## config.mk

```make
export PLATFORM = ihp-sg13g2
export DESIGN_NAME = rr_onehot_arbiter
export DESIGN_NICKNAME = d
export VERILOG_FILES = /design/src/rtl/arb_pkg.sv /design/src/rtl/rr_pick.sv /design/src/rtl/rr_onehot_arbiter.sv
export SDC_FILE = /design/constraint.sdc
export NUM_CORES = 1
export LEC_CHECK = 0
export BUFFER_PORTS_ARGS = -buffer_cell sg13g2_buf_2
export CAP_MARGIN = 20
export CORE_MARGIN = 20
export CORE_UTILIZATION = 39
export CTS_CLUSTER_SIZE = 7
export DETAILED_ROUTE_END_ITERATION = 10
export PLACE_DENSITY_LB_ADDON = 0.08
export SLEW_MARGIN = 30
export SYNTH_ARGS = -nofsm -noshare
export SYNTH_HDL_FRONTEND = slang
export SYNTH_HIERARCHICAL = 1
export SYNTH_SLANG_ARGS = --single-unit
export TNS_END_PERCENT = 50
```

## constraint.sdc

```tcl
create_clock -name clk -period 1.8 [get_ports clk]
set_input_delay 0.09 -clock clk [delete_from_list [all_inputs] [get_ports clk]]
set_output_delay 0.09 -clock clk [all_outputs]
set_load 0.01 [all_outputs]
```

## src/rtl/arb_pkg.sv

```systemverilog
// Shared types and defaults for the round-robin one-hot arbiter.
package arb_pkg;

    localparam int ARB_N_DEFAULT = 8;

    typedef enum logic {
        ARB_IDLE,
        ARB_GRANT
    } arb_state_t;

endpackage : arb_pkg

```

## src/rtl/rr_pick.sv

```systemverilog
// Combinational round-robin pick: first set request at or after ptr, wrapping.
// The request vector is doubled so the wrap becomes a plain priority scan.
module rr_pick #(
    parameter int N     = 8,
    parameter int IDX_W = $clog2(N)
) (
    input  logic [N-1:0]     req,
    input  logic [IDX_W-1:0] ptr,
    output logic [N-1:0]     pick_onehot,
    output logic [IDX_W-1:0] pick_idx,
    output logic             pick_any
);

    logic [2*N-1:0] req_dbl;
    logic [2*N-1:0] req_masked;
    logic           found;

    assign req_dbl = {req, req};

    // Bits below ptr in the lower copy are masked; their turn comes in the upper copy.
    always_comb begin
        req_masked = '0;
        for (int i = 0; i < 2*N; i++) begin
            req_masked[i] = req_dbl[i] && (i >= int'(ptr));
        end
    end

    always_comb begin
        pick_onehot = '0;
        pick_idx    = '0;
        found       = 1'b0;
        for (int i = 0; i < 2*N; i++) begin
            if (!found && req_masked[i]) begin
                found                = 1'b1;
                pick_idx             = IDX_W'(i % N);
                pick_onehot[i % N]   = 1'b1;
            end
        end
    end

    assign pick_any = |req;

endmodule : rr_pick

```

## src/rtl/rr_onehot_arbiter.sv

```systemverilog
// Round-robin arbiter with a registered one-hot grant held under valid/ready.
// Optional bus-lock (macro RR_ARB_LOCK_EN) re-grants the locked requester first.
module rr_onehot_arbiter
    import arb_pkg::*;
#(
    parameter int N = ARB_N_DEFAULT
) (
    input  logic         clk,
    input  logic         rst_n,
    input  logic [N-1:0] req,
    input  logic         gnt_ready,
`ifdef RR_ARB_LOCK_EN
    input  logic         lock,
`endif
    output logic [N-1:0] gnt_onehot,
    output logic         gnt_valid,
    output logic         busy
);

    localparam int IDX_W = $clog2(N);

    arb_state_t       state_q, state_d;
    logic [IDX_W-1:0] ptr_q, ptr_d;
    logic [IDX_W-1:0] idx_q, idx_d;
    logic [N-1:0]     gnt_q, gnt_d;

    logic [IDX_W-1:0] scan_ptr;
    logic [IDX_W-1:0] next_ptr;
    logic [N-1:0]     pick_onehot;
    logic [IDX_W-1:0] pick_idx;
    logic             pick_any;
    logic             accept;
    logic             lock_hit;

`ifdef RR_ARB_LOCK_EN
    assign lock_hit = lock;
`else
    assign lock_hit = 1'b0;
`endif

    assign accept   = (state_q == ARB_GRANT) && gnt_ready;
    assign next_ptr = idx_q + IDX_W'(1);

    // Locked accept keeps ptr but scans from the granted index so it wins again.
    always_comb begin
        scan_ptr = ptr_q;
        if (accept) begin
            scan_ptr = lock_hit ? idx_q : next_ptr;
        end
    end

    rr_pick #(
        .N     (N),
        .IDX_W (IDX_W)
    ) u_pick (
        .req         (req),
        .ptr         (scan_ptr),
        .pick_onehot (pick_onehot),
        .pick_idx    (pick_idx),
        .pick_any    (pick_any)
    );

    always_comb begin
        state_d = state_q;
        ptr_d   = ptr_q;
        idx_d   = idx_q;
        gnt_d   = gnt_q;
        unique case (state_q)
            ARB_IDLE: begin
                if (pick_any) begin
                    state_d = ARB_GRANT;
                    gnt_d   = pick_onehot;
                    idx_d   = pick_idx;
                end
            end
            ARB_GRANT: begin
                if (gnt_ready) begin
                    ptr_d = lock_hit ? ptr_q : next_ptr;
                    if (pick_any) begin
                        gnt_d = pick_onehot;
                        idx_d = pick_idx;
                    end else begin
                        state_d = ARB_IDLE;
                        gnt_d   = '0;
                    end
                end
            end
            default: begin
                state_d = ARB_IDLE;
                gnt_d   = '0;
            end
        endcase
    end

    always_ff @(posedge clk) begin
        if (!rst_n) begin
            state_q <= ARB_IDLE;
            ptr_q   <= '0;
            gnt_q   <= '0;
        end else begin
            state_q <= state_d;
            ptr_q   <= ptr_d;
            gnt_q   <= gnt_d;
        end
    end

    // Granted index is only consulted while in GRANT, so it needs no reset.
    always_ff @(posedge clk) begin
        idx_q <= idx_d;
    end

    assign gnt_onehot = gnt_q;
    assign gnt_valid  = (state_q == ARB_GRANT);
    assign busy       = (state_q == ARB_GRANT);

endmodule : rr_onehot_arbiter

```

## ihp-sg13g2_excerpts/config.mk

```make
# Some lines of ihp-sg13g2/config.mk
# A value set with ?= is a default, which the design's own settings replace.
export DONT_USE_CELLS += \
sg13g2_lgcp_1 \
sg13g2_sighold \
sg13g2_slgcp_1 \
sg13g2_dfrbp_2
export MIN_ROUTING_LAYER    ?= Metal2
export MAX_ROUTING_LAYER    ?= Metal5
```

## ihp-sg13g2_excerpts/tech.lef

```lef
# Some lines of ihp-sg13g2/lef/sg13g2_tech.lef
LAYER Metal2
  TYPE ROUTING ;
  DIRECTION VERTICAL ;
  PITCH 0.48 ;
  WIDTH 0.20 ;
END Metal2
LAYER Metal3
  TYPE ROUTING ;
  DIRECTION HORIZONTAL ;
  PITCH 0.42 ;
  WIDTH 0.20 ;
END Metal3
LAYER Metal4
  TYPE ROUTING ;
  DIRECTION VERTICAL ;
  PITCH 0.48 ;
  WIDTH 0.20 ;
END Metal4
LAYER Metal5
  TYPE ROUTING ;
  DIRECTION HORIZONTAL ;
  PITCH 0.42 ;
  WIDTH 0.20 ;
END Metal5
# Some lines of ihp-sg13g2/lef/sg13g2_stdcell.lef
SITE CoreSite
  CLASS CORE ;
  SIZE 0.48 BY 3.78 ;
END CoreSite
```

## ihp-sg13g2_excerpts/setRC.tcl

```tcl
# Some lines of ihp-sg13g2/setRC.tcl
# Resistance in kohm and capacitance in pF, per um of wire. Final timing uses extracted values instead.
set_layer_rc -layer Metal2 -resistance 2.53519E-03 -capacitance 1.69121E-04
set_layer_rc -layer Metal3 -resistance 1.54329E-03 -capacitance 1.82832E-04
set_layer_rc -layer Metal4 -resistance 6.31424E-04 -capacitance 1.66454E-04
set_layer_rc -layer Metal5 -resistance 6.84051E-04 -capacitance 8.57431E-05
set_wire_rc -signal -resistance 2.07259E-03 -capacitance 1.73072E-04
set_wire_rc -clock -resistance 2.48603E-03 -capacitance 1.44812E-04
```

## ihp-sg13g2_excerpts/cells.lib

```liberty
/* An excerpt, not the whole library; the values are those that the flow read. Cells: for some kinds
   of gate, the type with the most instances after synthesis (run 1). Some cells of the worst setup
   path after layout (run 1) are included. Some of that path's arcs have their delay table, in full.
   Everything else is left out. */
/* ihp-sg13g2/lib/sg13g2_stdcell_typ_1p20V_25C.lib */
library (sg13g2_stdcell_typ_1p20V_25C) {
  delay_model : table_lookup;
  capacitive_load_unit (1,pf);
  leakage_power_unit : "1pW";
  time_unit : "1ns";
  voltage_unit : "1V";
  input_threshold_pct_fall : 50;
  input_threshold_pct_rise : 50;
  nom_temperature : 25;
  nom_voltage : 1.2;
  output_threshold_pct_fall : 50;
  output_threshold_pct_rise : 50;
  slew_lower_threshold_pct_fall : 20;
  slew_lower_threshold_pct_rise : 20;
  slew_upper_threshold_pct_fall : 80;
  slew_upper_threshold_pct_rise : 80;
  operating_conditions (sg13g2_stdcell_typ_1p20V_25C) {
    process : 1;
    temperature : 25;
    voltage : 1.2;
  }
  lu_table_template (TIMING_DELAY_7x7ds1) {
    variable_1 : input_net_transition;
    variable_2 : total_output_net_capacitance;
  }
  cell (sg13g2_a21oi_1) {
    area : 9.072;
    cell_leakage_power : 114.477;
    pin (Y) {
      direction : "output";
      function : "!((A1*A2)+B1)";
      max_capacitance : 0.3;
    }
    pin (A1) {
      direction : "input";
      capacitance : 0.00301392;
    }
    pin (A2) {
      direction : "input";
      capacitance : 0.00304949;
    }
    pin (B1) {
      direction : "input";
      capacitance : 0.00287829;
    }
  }
  cell (sg13g2_buf_2) {
    area : 9.072;
    pin (X) {
      direction : "output";
      function : "A";
      max_capacitance : 0.6;
      timing () {
        related_pin : "A";
        timing_sense : positive_unate;
        timing_type : combinational;
        cell_fall (TIMING_DELAY_7x7ds1) {
          index_1 ("0.0186, 0.0966, 0.174, 0.3294, 0.6408, 1.263, 2.5074");
          index_2 ("0.001, 0.0468, 0.078, 0.1296, 0.216, 0.36, 0.6");
          values ( \
            "0.0610477, 0.122568, 0.157706, 0.215185, 0.311077, 0.470558, 0.736255", \
            "0.0973287, 0.160149, 0.195372, 0.252816, 0.348678, 0.508213, 0.773823", \
            "0.121182, 0.185907, 0.221283, 0.278717, 0.374545, 0.533945, 0.799671", \
            "0.154834, 0.224317, 0.259635, 0.317004, 0.4127, 0.572011, 0.837483", \
            "0.200369, 0.278554, 0.314848, 0.371552, 0.466412, 0.625818, 0.890958", \
            "0.25536, 0.348347, 0.386094, 0.442896, 0.537948, 0.696205, 0.961124", \
            "0.323575, 0.436744, 0.478766, 0.539276, 0.635419, 0.794093, 1.05872" \
          );
        }
      }
    }
    pin (A) {
      direction : "input";
      capacitance : 0.00261926;
    }
  }
  cell (sg13g2_dfrbpq_1) {
    area : 48.9888;
    cell_leakage_power : 510.516;
    pin (Q) {
      direction : "output";
      function : "IQ";
      max_capacitance : 0.3;
    }
    pin (CLK) {
      direction : "input";
      capacitance : 0.00276968;
    }
    pin (D) {
      direction : "input";
      capacitance : 0.00141962;
    }
    pin (RESET_B) {
      direction : "input";
      capacitance : 0.00508666;
    }
    ff (IQ,IQN) {
      clear : "RESET_B'";
      clocked_on : "CLK";
      next_state : "D";
    }
  }
  cell (sg13g2_inv_1) {
    area : 5.4432;
    cell_leakage_power : 63.0032;
    pin (Y) {
      direction : "output";
      function : "!(A)";
      max_capacitance : 0.3;
    }
    pin (A) {
      direction : "input";
      capacitance : 0.00286745;
    }
  }
  cell (sg13g2_mux2_1) {
    area : 18.144;
    pin (X) {
      direction : "output";
      function : "(!S*A0)+(S*A1)";
      max_capacitance : 0.3;
      timing () {
        related_pin : "A0";
        timing_sense : positive_unate;
        timing_type : combinational;
        cell_fall (TIMING_DELAY_7x7ds1) {
          index_1 ("0.0186, 0.0966, 0.174, 0.3294, 0.6408, 1.263, 2.5074");
          index_2 ("0.001, 0.0234, 0.039, 0.0648, 0.108, 0.18, 0.3");
          values ( \
            "0.0971854, 0.171616, 0.209093, 0.267538, 0.363944, 0.523848, 0.790087", \
            "0.128783, 0.204304, 0.241968, 0.300432, 0.396833, 0.557041, 0.823281", \
            "0.152721, 0.23051, 0.268471, 0.327405, 0.423886, 0.583899, 0.850116", \
            "0.188436, 0.271403, 0.310242, 0.369712, 0.466601, 0.626813, 0.893201", \
            "0.238917, 0.332161, 0.371955, 0.432103, 0.529344, 0.689808, 0.956511", \
            "0.307178, 0.415934, 0.45792, 0.520382, 0.617178, 0.778138, 1.04525", \
            "0.401057, 0.532151, 0.580746, 0.646987, 0.747363, 0.908586, 1.17439" \
          );
        }
      }
    }
    pin (A0) {
      direction : "input";
      capacitance : 0.00278055;
    }
    pin (A1) {
      direction : "input";
      capacitance : 0.00288461;
    }
    pin (S) {
      direction : "input";
      capacitance : 0.00505031;
    }
  }
  cell (sg13g2_nand2b_1) {
    area : 9.072;
    pin (Y) {
      direction : "output";
      function : "!(!A_N*B)";
      max_capacitance : 0.3;
      timing () {
        related_pin : "A_N";
        timing_sense : positive_unate;
        timing_type : combinational;
        cell_fall (TIMING_DELAY_7x7ds1) {
          index_1 ("0.0186, 0.0966, 0.174, 0.3294, 0.6408, 1.263, 2.5074");
          index_2 ("0.001, 0.0234, 0.039, 0.0648, 0.108, 0.18, 0.3");
          values ( \
            "0.0626503, 0.158686, 0.222765, 0.32854, 0.505194, 0.799829, 1.29049", \
            "0.0948581, 0.191487, 0.25572, 0.361616, 0.538731, 0.83314, 1.32399", \
            "0.11484, 0.211766, 0.276001, 0.381948, 0.558875, 0.853438, 1.34449", \
            "0.142651, 0.240671, 0.305152, 0.411212, 0.588038, 0.882696, 1.37386", \
            "0.179495, 0.280579, 0.34457, 0.450354, 0.627321, 0.922105, 1.41301", \
            "0.224471, 0.333789, 0.397423, 0.502937, 0.67897, 0.973889, 1.46451", \
            "0.27708, 0.403655, 0.467955, 0.573956, 0.750569, 1.04411, 1.53455" \
          );
        }
      }
    }
    pin (A_N) {
      direction : "input";
      capacitance : 0.00224218;
    }
    pin (B) {
      direction : "input";
      capacitance : 0.00302537;
    }
  }
  cell (sg13g2_nand3_1) {
    area : 9.072;
    cell_leakage_power : 87.1848;
    pin (Y) {
      direction : "output";
      function : "!(A*B*C)";
      max_capacitance : 0.3;
    }
    pin (A) {
      direction : "input";
      capacitance : 0.00287977;
    }
    pin (B) {
      direction : "input";
      capacitance : 0.00300949;
    }
    pin (C) {
      direction : "input";
      capacitance : 0.00297917;
    }
  }
  cell (sg13g2_nor2_1) {
    area : 7.2576;
    cell_leakage_power : 82.9235;
    pin (Y) {
      direction : "output";
      function : "!(A+B)";
      max_capacitance : 0.3;
    }
    pin (A) {
      direction : "input";
      capacitance : 0.00304068;
    }
    pin (B) {
      direction : "input";
      capacitance : 0.00291906;
    }
  }
}
```

After elaboration in Yosys (flattened, before gate mapping)
Cells that the tools add are included.

operators by class
  shift-type cells = 0
  equality and inequality tests = 2
  div/mod/pow operators = 0
  $mul = 0
  reduce and logical (&&, ||, !) cells = 41
  bitwise operators = 1
  add/sub/neg operators = 1
  multiplexer cells = 56
  order comparisons = 7

operators by type and width
  operator                                            count
  2-to-1 mux 3 bit                                    17
  2-to-1 mux 1 bit                                    33
  2-to-1 mux 8 bit                                    3
  logical AND 1 bit                                   23
  one-hot mux 8 bit (2 select lines)                  1
  zero test 1 bit                                     15
  >= comparator 3 bit, first input constant           3
  OR reduction 8 bit                                  1
  >= comparator 1 x 3 -> 1 bit, first input constant  2
  >= comparator 2 x 3 -> 1 bit, first input constant  2
  one-hot mux 3 bit (2 select lines)                  1
  != test 2 bit, second input constant                2
  AND reduction 2 bit                                 2
  adder 3 x 1 -> 3 bit, second input constant         1
  one-hot mux 1 bit (2 select lines)                  1
  inverter 1 bit                                      1

storage, ports and cells
  bits in latches = 0
  memories kept = 0
  logic and storage cells = 112
  bits in writable memories = 0
  bits in read-only memories = 0
  bits in registers = 15

Longest topological paths before layout
Gate-level depths: netlist (run 1).

  depth in word-level cells = 53
  mapped depth = 11
  mapped depth without buffers = 10

By module
Netlist (run 1), hierarchy kept.

modules (own cells, without submodules)
  module             instances  cells an instance  seq. area each (um^2)  area each (um^2)
  rr_onehot_arbiter  1          65                 734.8                  1,279.2
  rr_pick            1          88                 0.0                    830.9

Worst setup path before layout (run 1)
Ideal clock, no wire load.

  path kind = reg2reg
  start = register state_q (netlist: busy)
  end = register gnt_q[2] (netlist: gnt_onehot[2])
  clock period less this slack = 1.549 ns
  path slack = 0.251 ns
  setup time = 0.125 ns
  arrival time = 1.423 ns
  data required time = 1.675 ns
  stages on the path, launching flop included = 11
  cell sequence = dfrbpq_1 -> and2_1 -> mux2_2 -> buf_8 -> nand2_2 -> a221oi_1 -> nand3_1 -> nor3_1 -> or2_1 -> nand3_1 -> a21oi_1

between the ends
  cells in the longest elaborated chain, start to end = 38
  elaborated cells between the ends (all ways) = 56
  classes of those cells = order compare: 7; eq/ne: 2; mux: 17; bitwise: 1; reduce/logical: 29

ends and longest elaborated chain
  item                                  line                      source
  start, declared                       rr_onehot_arbiter.sv:22   arb_state_t state_q, state_d;
  start signal, assigned                rr_onehot_arbiter.sv:101  state_q <= state_d;
  logical AND 1 bit *                   rr_onehot_arbiter.sv:41   assign accept = (state_q == ARB_GRANT) && gnt_ready;
  2-to-1 mux 3 bit *                    rr_onehot_arbiter.sv:47   if (accept) begin
  named net scan_ptr[1]                 rr_onehot_arbiter.sv:27   logic [IDX_W-1:0] scan_ptr;
  >= comparator 1 x 3 -> 1 bit          rr_pick.sv:24             req_masked[i] = req_dbl[i] && (i >= int'(ptr));
  logical AND 1 bit                     rr_pick.sv:24
  2-to-1 mux 1 bit                      rr_pick.sv:33             if (!found && req_masked[i]) begin
  zero test 1 bit                       rr_pick.sv:33
  logical AND 1 bit                     rr_pick.sv:33
  (+24 left out)                        n/a
  2-to-1 mux 1 bit                      rr_pick.sv:33
  zero test 1 bit                       rr_pick.sv:33
  logical AND 1 bit                     rr_pick.sv:33
  2-to-1 mux 1 bit *                    rr_pick.sv:33
  named net pick_onehot[2]              rr_onehot_arbiter.sv:29   logic [N-1:0] pick_onehot;
  2-to-1 mux 8 bit                      rr_onehot_arbiter.sv:79   if (pick_any) begin
  2-to-1 mux 8 bit                      rr_onehot_arbiter.sv:77   if (gnt_ready) begin
  one-hot mux 8 bit (2 select lines) *  rr_onehot_arbiter.sv:68   unique case (state_q)
  end signal, assigned                  rr_onehot_arbiter.sv:103  gnt_q <= gnt_d;
  end, declared                         rr_onehot_arbiter.sv:25   logic [N-1:0] gnt_q, gnt_d;

Mark *: on every way through the listed nets, which the timed path passes. The rest lies on a longest branch. The select of a mux whose other input is x is not followed.
A chain may end at the register's enable or synchronous reset.

Worst setup path after layout (run 1)
  start = register state_q (netlist: busy)
  end = register idx_q[2]

between the ends
  cells in the longest elaborated chain, start to end = 53
  elaborated cells between the ends (all ways) = 79
  classes of those cells = order compare: 7; eq/ne: 1; mux: 32; bitwise: 1; reduce/logical: 38

ends and longest elaborated chain
  item                                  line                                              source
  logical AND 1 bit *                   rr_onehot_arbiter.sv:41
  2-to-1 mux 3 bit *                    rr_onehot_arbiter.sv:47
  named net scan_ptr[1]                 rr_onehot_arbiter.sv:27
  >= comparator 1 x 3 -> 1 bit          rr_pick.sv:24
  logical AND 1 bit                     rr_pick.sv:24
  2-to-1 mux 1 bit                      rr_pick.sv:33
  zero test 1 bit                       rr_pick.sv:33
  logical AND 1 bit                     rr_pick.sv:33
  (+39 left out)                        n/a
  2-to-1 mux 1 bit                      rr_pick.sv:33
  zero test 1 bit                       rr_pick.sv:33
  logical AND 1 bit                     rr_pick.sv:33
  2-to-1 mux 3 bit *                    rr_pick.sv:33
  named net pick_idx[2]                 rr_onehot_arbiter.sv:30                           logic [IDX_W-1:0] pick_idx;
  2-to-1 mux 3 bit *                    rr_onehot_arbiter.sv:70, rr_onehot_arbiter.sv:79
  2-to-1 mux 3 bit                      rr_onehot_arbiter.sv:77
  one-hot mux 3 bit (2 select lines) *  rr_onehot_arbiter.sv:68
  end signal, assigned                  rr_onehot_arbiter.sv:109                          idx_q <= idx_d;
  end, declared                         rr_onehot_arbiter.sv:24                           logic [IDX_W-1:0] idx_q, idx_d;

Marks and branches as above.

Cells and area after synthesis (run 1), for the excerpt's cell types
cells by type
  cell type         count  total area (um^2)
  a21oi_1           17     154.2
  dfrbpq_1          15     734.8
  nand3_1           13     117.9
  inv_1             12     65.3
  nand2b_1          10     90.7
  nor2_1            10     72.6
  mux2_1            3      54.4
  buf_2             1      9.1
  other types (22)  72     810.9
  total             153    2,110.0

Slew, load and delay along the final worst setup path (run 1)
Loads are pin plus wire capacitance. Wire resistance can move a delay away from a plain table lookup.

start of the path
  path kind = reg2reg
  launch clock arrival = 0.1825 ns

arc by arc
  cell type  arc       edge in and out  input wire delay (ns)  input slew (ns)  fanout  load capacitance (pF)  cell delay (ns)  arrival at the output (ns)
  dfrbpq_1   CLK -> Q  rise -> rise     0.0000                 0.0361           6       0.0278                 0.2421           0.4245
  and2_1     A -> X    rise -> rise     0.0004                 0.1184           4       0.0223                 0.1707           0.5956
  mux2_2     S -> X    rise -> fall     0.0004                 0.1013           3       0.0132                 0.2155           0.8116
  buf_2      A -> X    fall -> fall     0.0000                 0.0503           8       0.0334                 0.1191           0.9308
  nand2b_1   A_N -> Y  fall -> fall     0.0006                 0.0635           2       0.0078                 0.1103           1.0417
  a21o_1     A2 -> X   fall -> fall     0.0001                 0.0606           1       0.0050                 0.1289           1.1706
  a22oi_1    B1 -> Y   fall -> rise     0.0001                 0.0335           3       0.0137                 0.1383           1.3090
  or2_2      B -> X    rise -> rise     0.0002                 0.1482           8       0.0337                 0.1720           1.4812
  o21ai_1    A1 -> Y   rise -> fall     0.0002                 0.0809           1       0.0093                 0.1056           1.5870
  mux2_1     A0 -> X   fall -> fall     0.0002                 0.0818           1       0.0030                 0.1297           1.7169

at the end point
  arrival time = 1.7169 ns
  data required time = 1.8681 ns
  path slack = 0.1512 ns

==> results of run 1 <==
-- worst register-to-register path, stage by stage, from the launching register on --
cell,delay [ns]
dfrbpq_1,0.24
and2_1,0.17
mux2_2,0.22
buf_2,0.12
nand2b_1,0.11
a21o_1,0.13
a22oi_1,0.14
or2_2,0.17
o21ai_1,0.11
mux2_1,0.13
-- cell type report --
class,instances,share of cell area (%)
flip-flops and latches,15,30.2
clock inverters,1,0.224
multi-input cells,118,48.8
inverters,12,2.69
tie cells,15,4.48
clock buffers,5,2.99
repair buffers,30,10.5
-- metrics by stage --
step | util (%) | power [W] | instances | instance area [sq um]
2_1_floorplan | - | 0.000722 | 167 | 2210
6_report | 48.9 | 0.000950 | 196 | 2430
5_1_grt | 48.9 | 0.00100 | 196 | 2430
3_5_place_dp | 47.3 | 0.000768 | 190 | 2350
4_1_cts | 48.9 | 0.000955 | 196 | 2430
3_3_place_gp | 47.3 | 0.000767 | 190 | 2350
-- repair_timing --
item,CTS,global route
setup endpoints to repair,0,8
hold buffers,0,0
resized for setup,0,2
-- flip-flops by register name (all words and copies together), names as in the netlist --
signal and cells:
busy 1, gnt_onehot 8, ptr_q 3, idx_q 3
-- metal layers --
layer   part of all wire, %  vias to the layer above  wire length, microns  track usage (%)
Metal4                  2.7                        0                   111                0
Metal5                    0                        -                     0                0
Metal2                   50                      503                  2050             11.6
Metal1                    -                      613                     -                -
Metal3                   47                       29                  1940             7.75
-- synthesized netlist by cell type, types with 5 or more instances --
| cell type | number | area, sq um |
|---|---|---|
| a21oi_1 | 17 | 154 |
| and2_1 | 7 | 63.5 |
| dfrbpq_1 | 15 | 735 |
| inv_1 | 12 | 65.3 |
| nand2_1 | 8 | 58.1 |
| nand2b_1 | 10 | 90.7 |
| nand3_1 | 13 | 118 |
| nor2_1 | 10 | 72.6 |
| nor3_1 | 8 | 72.6 |
| o21ai_1 | 9 | 81.6 |
| or2_1 | 5 | 45.4 |
-- report_power, final --
part           switching [W]  internal, W
clock              0.0000803     0.000103
sequential         0.0000168     0.000505
combinational       0.000135     0.000109
total               0.000232     0.000718
-- kinds of logic after synthesis --
group | after synthesis | synth area share, %
multiplexers | 7 | 6.36
other | 1 | 0.344
flip-flops | 15 | 34.8
AO/OA/AOI/OAI | 36 | 17.3
AND/OR/NAND/NOR | 73 | 31.1
buffers and inverters | 19 | 8.68
XOR/XNOR | 2 | 1.38
-- worst min-delay path by stage --
stage | start | endpoint | slack, ns
global placement | rst_n | ptr_q[1] | 0.28
finish | rst_n | ptr_q[2] | 0.09
global route | rst_n | ptr_q[0] | 0.08
CTS | rst_n | ptr_q[2] | 0.08
detailed placement | rst_n | ptr_q[2] | 0.28
floorplan | rst_n | ptr_q[2] | 0.18
==> impl_metrics.py, run 1 <==
metrics = {
    "status": {
        "outcome": "finished clean",
    },
    "clock_network": {
        "cts_root_buffer": "buf_4",
        "cts_tree": "built",
        "cts.clk_slew.worst_paths_ns": 0.04,
        "cts_buffer_depth": 2,
        "cts_setup_buffers": 0,
        "cts_made_buffers": 5,
        "htreeDepth": 2,
        "insertion_delay_ns": 0.18,
        "cts_sinks": 15,
    },
    "logic_synthesis": {
        "dominantRegCellSynth": "dfrbpq_1",
        "ys_types": 30,
        "synth-seq-area-share_pct": 34.8,
        "syn_area_sq_mm": 0.00211,
        "yosys_register_bits": 15,
        "yosys_warnings": 4,
        "synth_cells": 153,
        "syn_area_per_cell_sq_um": 13.8,
    },
    "global_routing": {
        "grt_pass1_vias": 1151,
        "grt_pass1_wl_microns": 6580,
        "grt_start_max_net_pins": 9,
        "overflow": 0,
        "grt.total_usage_pct": 4.72,
        "antenna_found_initial": 0,
    },
    "min_path": {
        "hold_depth": 3,
        "min_path_type": "input port to flip-flop",
    },
    "sta": {
        "fin_crit_ns": 1.65,
        "relSlewSlack_pct": 90.2,
        "layout_setup_ws_ns": 0.151,
        "hold_viol": 0,
        "final.setup_skew_ns": 0.00297,
        "setup_violations": 0,
        "fmax_mhz": 607,
        "drv_slew": 0,
        "worstMarginPinSlew_ns": 0.247,
        "rsz0062_at_grt": "no",
        "tns_ns": 0,
        "min_period_over_period_pct": 91.6,
        "fanout_violations": 0,
        "whs_ns": 0.0860,
    },
    "route": {
        "vias": 1145,
        "firstDrtPassIters": 4,
        "drt-total-wl_microns": 4100,
        "drt_iter0_markers": 57,
        "drtAntennaViolNets": 0,
        "via_per_inst": 5.84,
        "wl_per_cell_microns": 20.9,
        "drcViolationCount": 0,
    },
    "critical_path": {
        "ff2ff_setup_slack_ns": 0.15,
        "crit_required_ns": 1.87,
        "end_kind": "flip-flop",
        "r2r_end": "idx_q[2]",
        "worstRegToRegCells": 9,
        "max_stage_delay_ns": 0.24,
        "crit_path_end": "idx_q[2]",
        "cp-start-kind": "flip-flop",
        "crit_chain": "and2_1 > mux2_2 > buf_2 > nand2b_1 > a21o_1 > a22oi_1 > or2_2 > o21ai_1 > mux2_1",
        "crit_buf_inv": 1,
        "startpoint": "busy",
        "crit_type": "flip-flop to flip-flop",
        "path_delay_family": "simple AND/OR/NAND/NOR gates",
        "worstReg2RegStart": "busy",
        "slowest_stage": "dfrbpq_1",
        "crit_path_max_fanout": 8,
        "worst-path-stages": 9,
        "worstPathArrival_ns": 1.72,
    },
    "final_layout": {
        "mostFrequentLayoutCells": "buf_2, a21oi_1, dfrbpq_1, tiehi",
        "final_common_cell": "buf_2",
        "regArea_sq_um": 735,
        "nets": 208,
        "areaGrowthSynthToFinish_pct": 15.1,
        "n_antenna_cell": 0,
        "layout-drive-gt1-share_pct": 17.9,
        "nFillCells": 329,
        "multi_input_area_sq_mm": 0.00119,
    },
    "job": {
        "maxCapViolCount": 0,
    },
    "floorplan": {
        "die_h_microns": 114,
        "taps": 0,
        "initial_core_util_pct": 42.5,
        "rows": 18,
        "io_pins": 21,
        "die_area_sq_mm": 0.0129,
        "die_w_microns": 114,
        "fp.coreArea_sq_mm": 0.00496,
    },
    "pwr": {
        "p_per_area_mw_per_mm2": 391,
        "peakVddDrop_uv": 2910,
        "p_leak_nw": 163,
    },
    "place": {
        "dp_slack_ns": 0.0863,
        "dp_hpwl_microns": 3360,
        "gp_congestion": 0.495,
        "port_buffers": 20,
    },
}
Note: power is estimated with default switching activity, not from simulation.
==> run 2, diff against run 1 <==
- ABC_AREA: default -> 1
==> run 2 against run 1 <==
The run now ends with negative setup slack unresolved; global-route usage increased by 0.70 points; clock skew increased by 0.0052 ns; maximum frequency decreased by 16%; clock-buffer cell count increased by 2; sequential share of layout area decreased by 2.1 points; critical endpoint is now gnt_onehot[7]; utilization increased by 12 points; area after synthesis decreased by 16%; highest routed layer unchanged; total power decreased by 6.8%; non-clock buffer count increased by 53.
==> impl_metrics.py, run 2 <==
metrics = {
    "status": {
        "outcome": "complete, but fails checks",
        "violations": "negative setup slack",
    },
    "global_routing": {
        "antenna_found_initial": 0,
        "grt_start_max_net_pins": 9,
        "grt.total_usage_pct": 5.42,
        "overflow": 0,
        "grt_pass1_vias": 1214,
        "grt_pass1_wl_microns": 6780,
    },
    "critical_path": {
        "worstPathArrival_ns": 2.01,
        "max_stage_delay_ns": 0.19,
        "crit_buf_inv": 3,
        "path_delay_family": "simple AND/OR/NAND/NOR gates",
        "crit_chain": "nand2_2 > inv_2 > buf_1 > nand2_2 > nand2_2 > inv_4 > nand2_2 > nand2_2 > nand2_2 > nand3_1 > nor3_2 > nand4_1 > nor3_2 > nand4_1 > or2_2 > nand2b_2 > nand3_1 > a21oi_1",
        "cp-start-kind": "flip-flop",
        "crit_path_max_fanout": 8,
        "end_kind": "flip-flop",
        "slowest_stage": "dfrbpq_2",
        "critPathMostFrequentCell": "nand2_2",
        "crit_type": "flip-flop to flip-flop",
        "crit_required_ns": 1.85,
    },
    "route": {
        "drtAntennaViolNets": 0,
        "drt_iter0_markers": 74,
        "firstDrtPassIters": 4,
        "drt-total-wl_microns": 4200,
        "wl_per_cell_microns": 17.6,
        "via_per_inst": 5.13,
        "vias": 1220,
        "drcViolationCount": 0,
    },
    "clock_network": {
        "cts_root_buffer": "buf_2",
        "insertion_delay_ns": 0.18,
        "cts_tree": "built",
        "cts_made_buffers": 5,
        "cts.clk_slew.worst_paths_ns": 0.06,
        "cts_sinks": 15,
        "cts_hold_buffers": 0,
        "cts_buffer_depth": 2,
        "htreeDepth": 2,
    },
    "floorplan": {
        "initial_core_util_pct": 41.1,
        "die_h_microns": 107,
        "die_area_sq_mm": 0.0115,
        "io_pins": 21,
        "fp.coreArea_sq_mm": 0.00429,
        "rows": 17,
        "taps": 0,
        "die_w_microns": 107,
    },
    "logic_synthesis": {
        "synth_cells": 136,
        "yosys_register_bits": 15,
        "yosys-top-cells-area": "dfrbpq_1, nand2_1, nand3_1",
        "syn_area_per_cell_sq_um": 13.0,
        "synth_top_area_share_pct": 41.7,
        "ys_types": 23,
        "ys_top_cells_by_count": "nand2_1, inv_1, nand3_1",
        "yosys.area.top_type": "dfrbpq_1",
        "dominantRegCellSynth": "dfrbpq_1",
        "yosys_warnings": 4,
        "yosysMostFrequentCell": "nand2_1",
        "synth-seq-area-share_pct": 41.7,
        "syn_area_sq_mm": 0.00176,
    },
    "pwr": {
        "p_leak_nw": 116,
        "peakVddDrop_uv": 3790,
        "p_per_area_mw_per_mm2": 337,
    },
    "sta": {
        "relSlewSlack_pct": 90.9,
        "fin_crit_ns": 1.96,
        "rsz0062_at_grt": "yes",
        "layout_setup_ws_ns": -0.164,
        "fanout_violations": 0,
        "fmax_mhz": 509,
        "setup_violations": 12,
        "min_period_over_period_pct": 109,
        "hold_viol": 0,
        "final.setup_skew_ns": 0.00822,
        "worstMarginPinSlew_ns": 0.227,
        "drv_slew": 0,
    },
    "place": {
        "dp_slack_ns": -0.0828,
        "gp_congestion": 0.478,
        "port_buffers": 20,
        "dpl_cell_area_sq_mm": 0.00212,
        "dp_hpwl_microns": 2870,
    },
    "final_layout": {
        "areaGrowthSynthToFinish_pct": 49.2,
        "postLayoutCellArea_sq_mm": 0.00263,
        "largest_register_ffs": 8,
        "final_common_cell": "buf_1",
        "n_antenna_cell": 0,
        "layout-drive-gt1-share_pct": 29.0,
        "mostFrequentLayoutCells": "buf_1, buf_2, nand2_2",
        "nets": 248,
    },
    "min_path": {
        "min_path_type": "input port to flip-flop",
    },
    "job": {
        "maxCapViolCount": 0,
    },
}
==> run 2: cell count changes in the layout (fill, tap and decap cells not counted), moves of 5 or more <==
cell / delta
buf_1: +51
nand2_2: +17
buf_2: +9
nand2_1: +8
nor3_1: -8
nand2b_1: -6
o21ai_1: -6
and2_1: -5
buf_4: -5
inv_2: +5
nor2_1: -5
==> run 2: logic make-up after synthesis <==
group / synth area share, %
and+or+nand+nor: 37.7
AOI/OAI and AO/OA: 10.7
buffers and inverters: 8.54
other: 0.412
DFF: 41.7
muxes: 1.03
==> run 2: layout make-up <==
cell class,instances,area [sq um]
multi-input cells,97,940
flip-flops and latches,15,740
fillers,253,1660
clock inverters,1,5.44
repair buffers,83,648
inverters,20,129
tie cells,15,109
clock buffers,7,59.9
==> run 2: report_power, final <==
part | total, W | internal, W | switching [W]
Sequential | 0.000506 | 0.000492 | 0.0000133
Combinational | 0.000232 | 0.000108 | 0.000124
Clock | 0.000148 | 0.0000690 | 0.0000791
==> run 2: layer usage <==
metal | up-vias | track usage [%] | share of wire (%) | wire [microns]
Metal1 | 638 | - | - | -
Metal2 | 530 | 13.5 | 50 | 2090
Metal3 | 52 | 8.55 | 44 | 1840
Metal4 | 0 | 0.261 | 6.4 | 267
Metal5 | - | 0 | 0 | 0
==> run 2: what timing repair did <==
action / in CTS / in global routing
endpoints found under the setup margin: 11 / 13
pin swaps: 17 / 17
hold endpoints to repair: 0 / 0
gates resized for setup: 12 / 16
setup buffers: 45 / 10
==> run 2: through the flow <==
| step | hold slack (ns) | utilization (%) | setup TNS [ns] | instances | power (W) |
|---|---|---|---|---|---|
| after floorplan | 0.179 | - | -0.0194 | 150 | 0.000611 |
| after global placement | 0.253 | 49.6 | -0.307 | 181 | 0.000664 |
| after detailed placement | 0.252 | 49.6 | -0.653 | 181 | 0.000666 |
| after CTS | 0.0540 | 59.5 | -0.531 | 234 | 0.000864 |
| after global routing | 0.0455 | 61.4 | -3.56 | 238 | 0.000936 |
| final | 0.0572 | 61.4 | -1.62 | 238 | 0.000886 |
==> run 2: path summary, 6_finish.rpt <==
check / cells past startpoint / end / start / slack (ns)
worst max register to register: 18 / gnt_onehot[7] / busy / -0.16
worst min-delay path: 2 / ptr_q[2] / rst_n / 0.06
worst max-delay path: 18 / gnt_onehot[7] / busy / -0.16
worst min register to register: 2 / gnt_onehot[6] / gnt_onehot[6] / 0.32
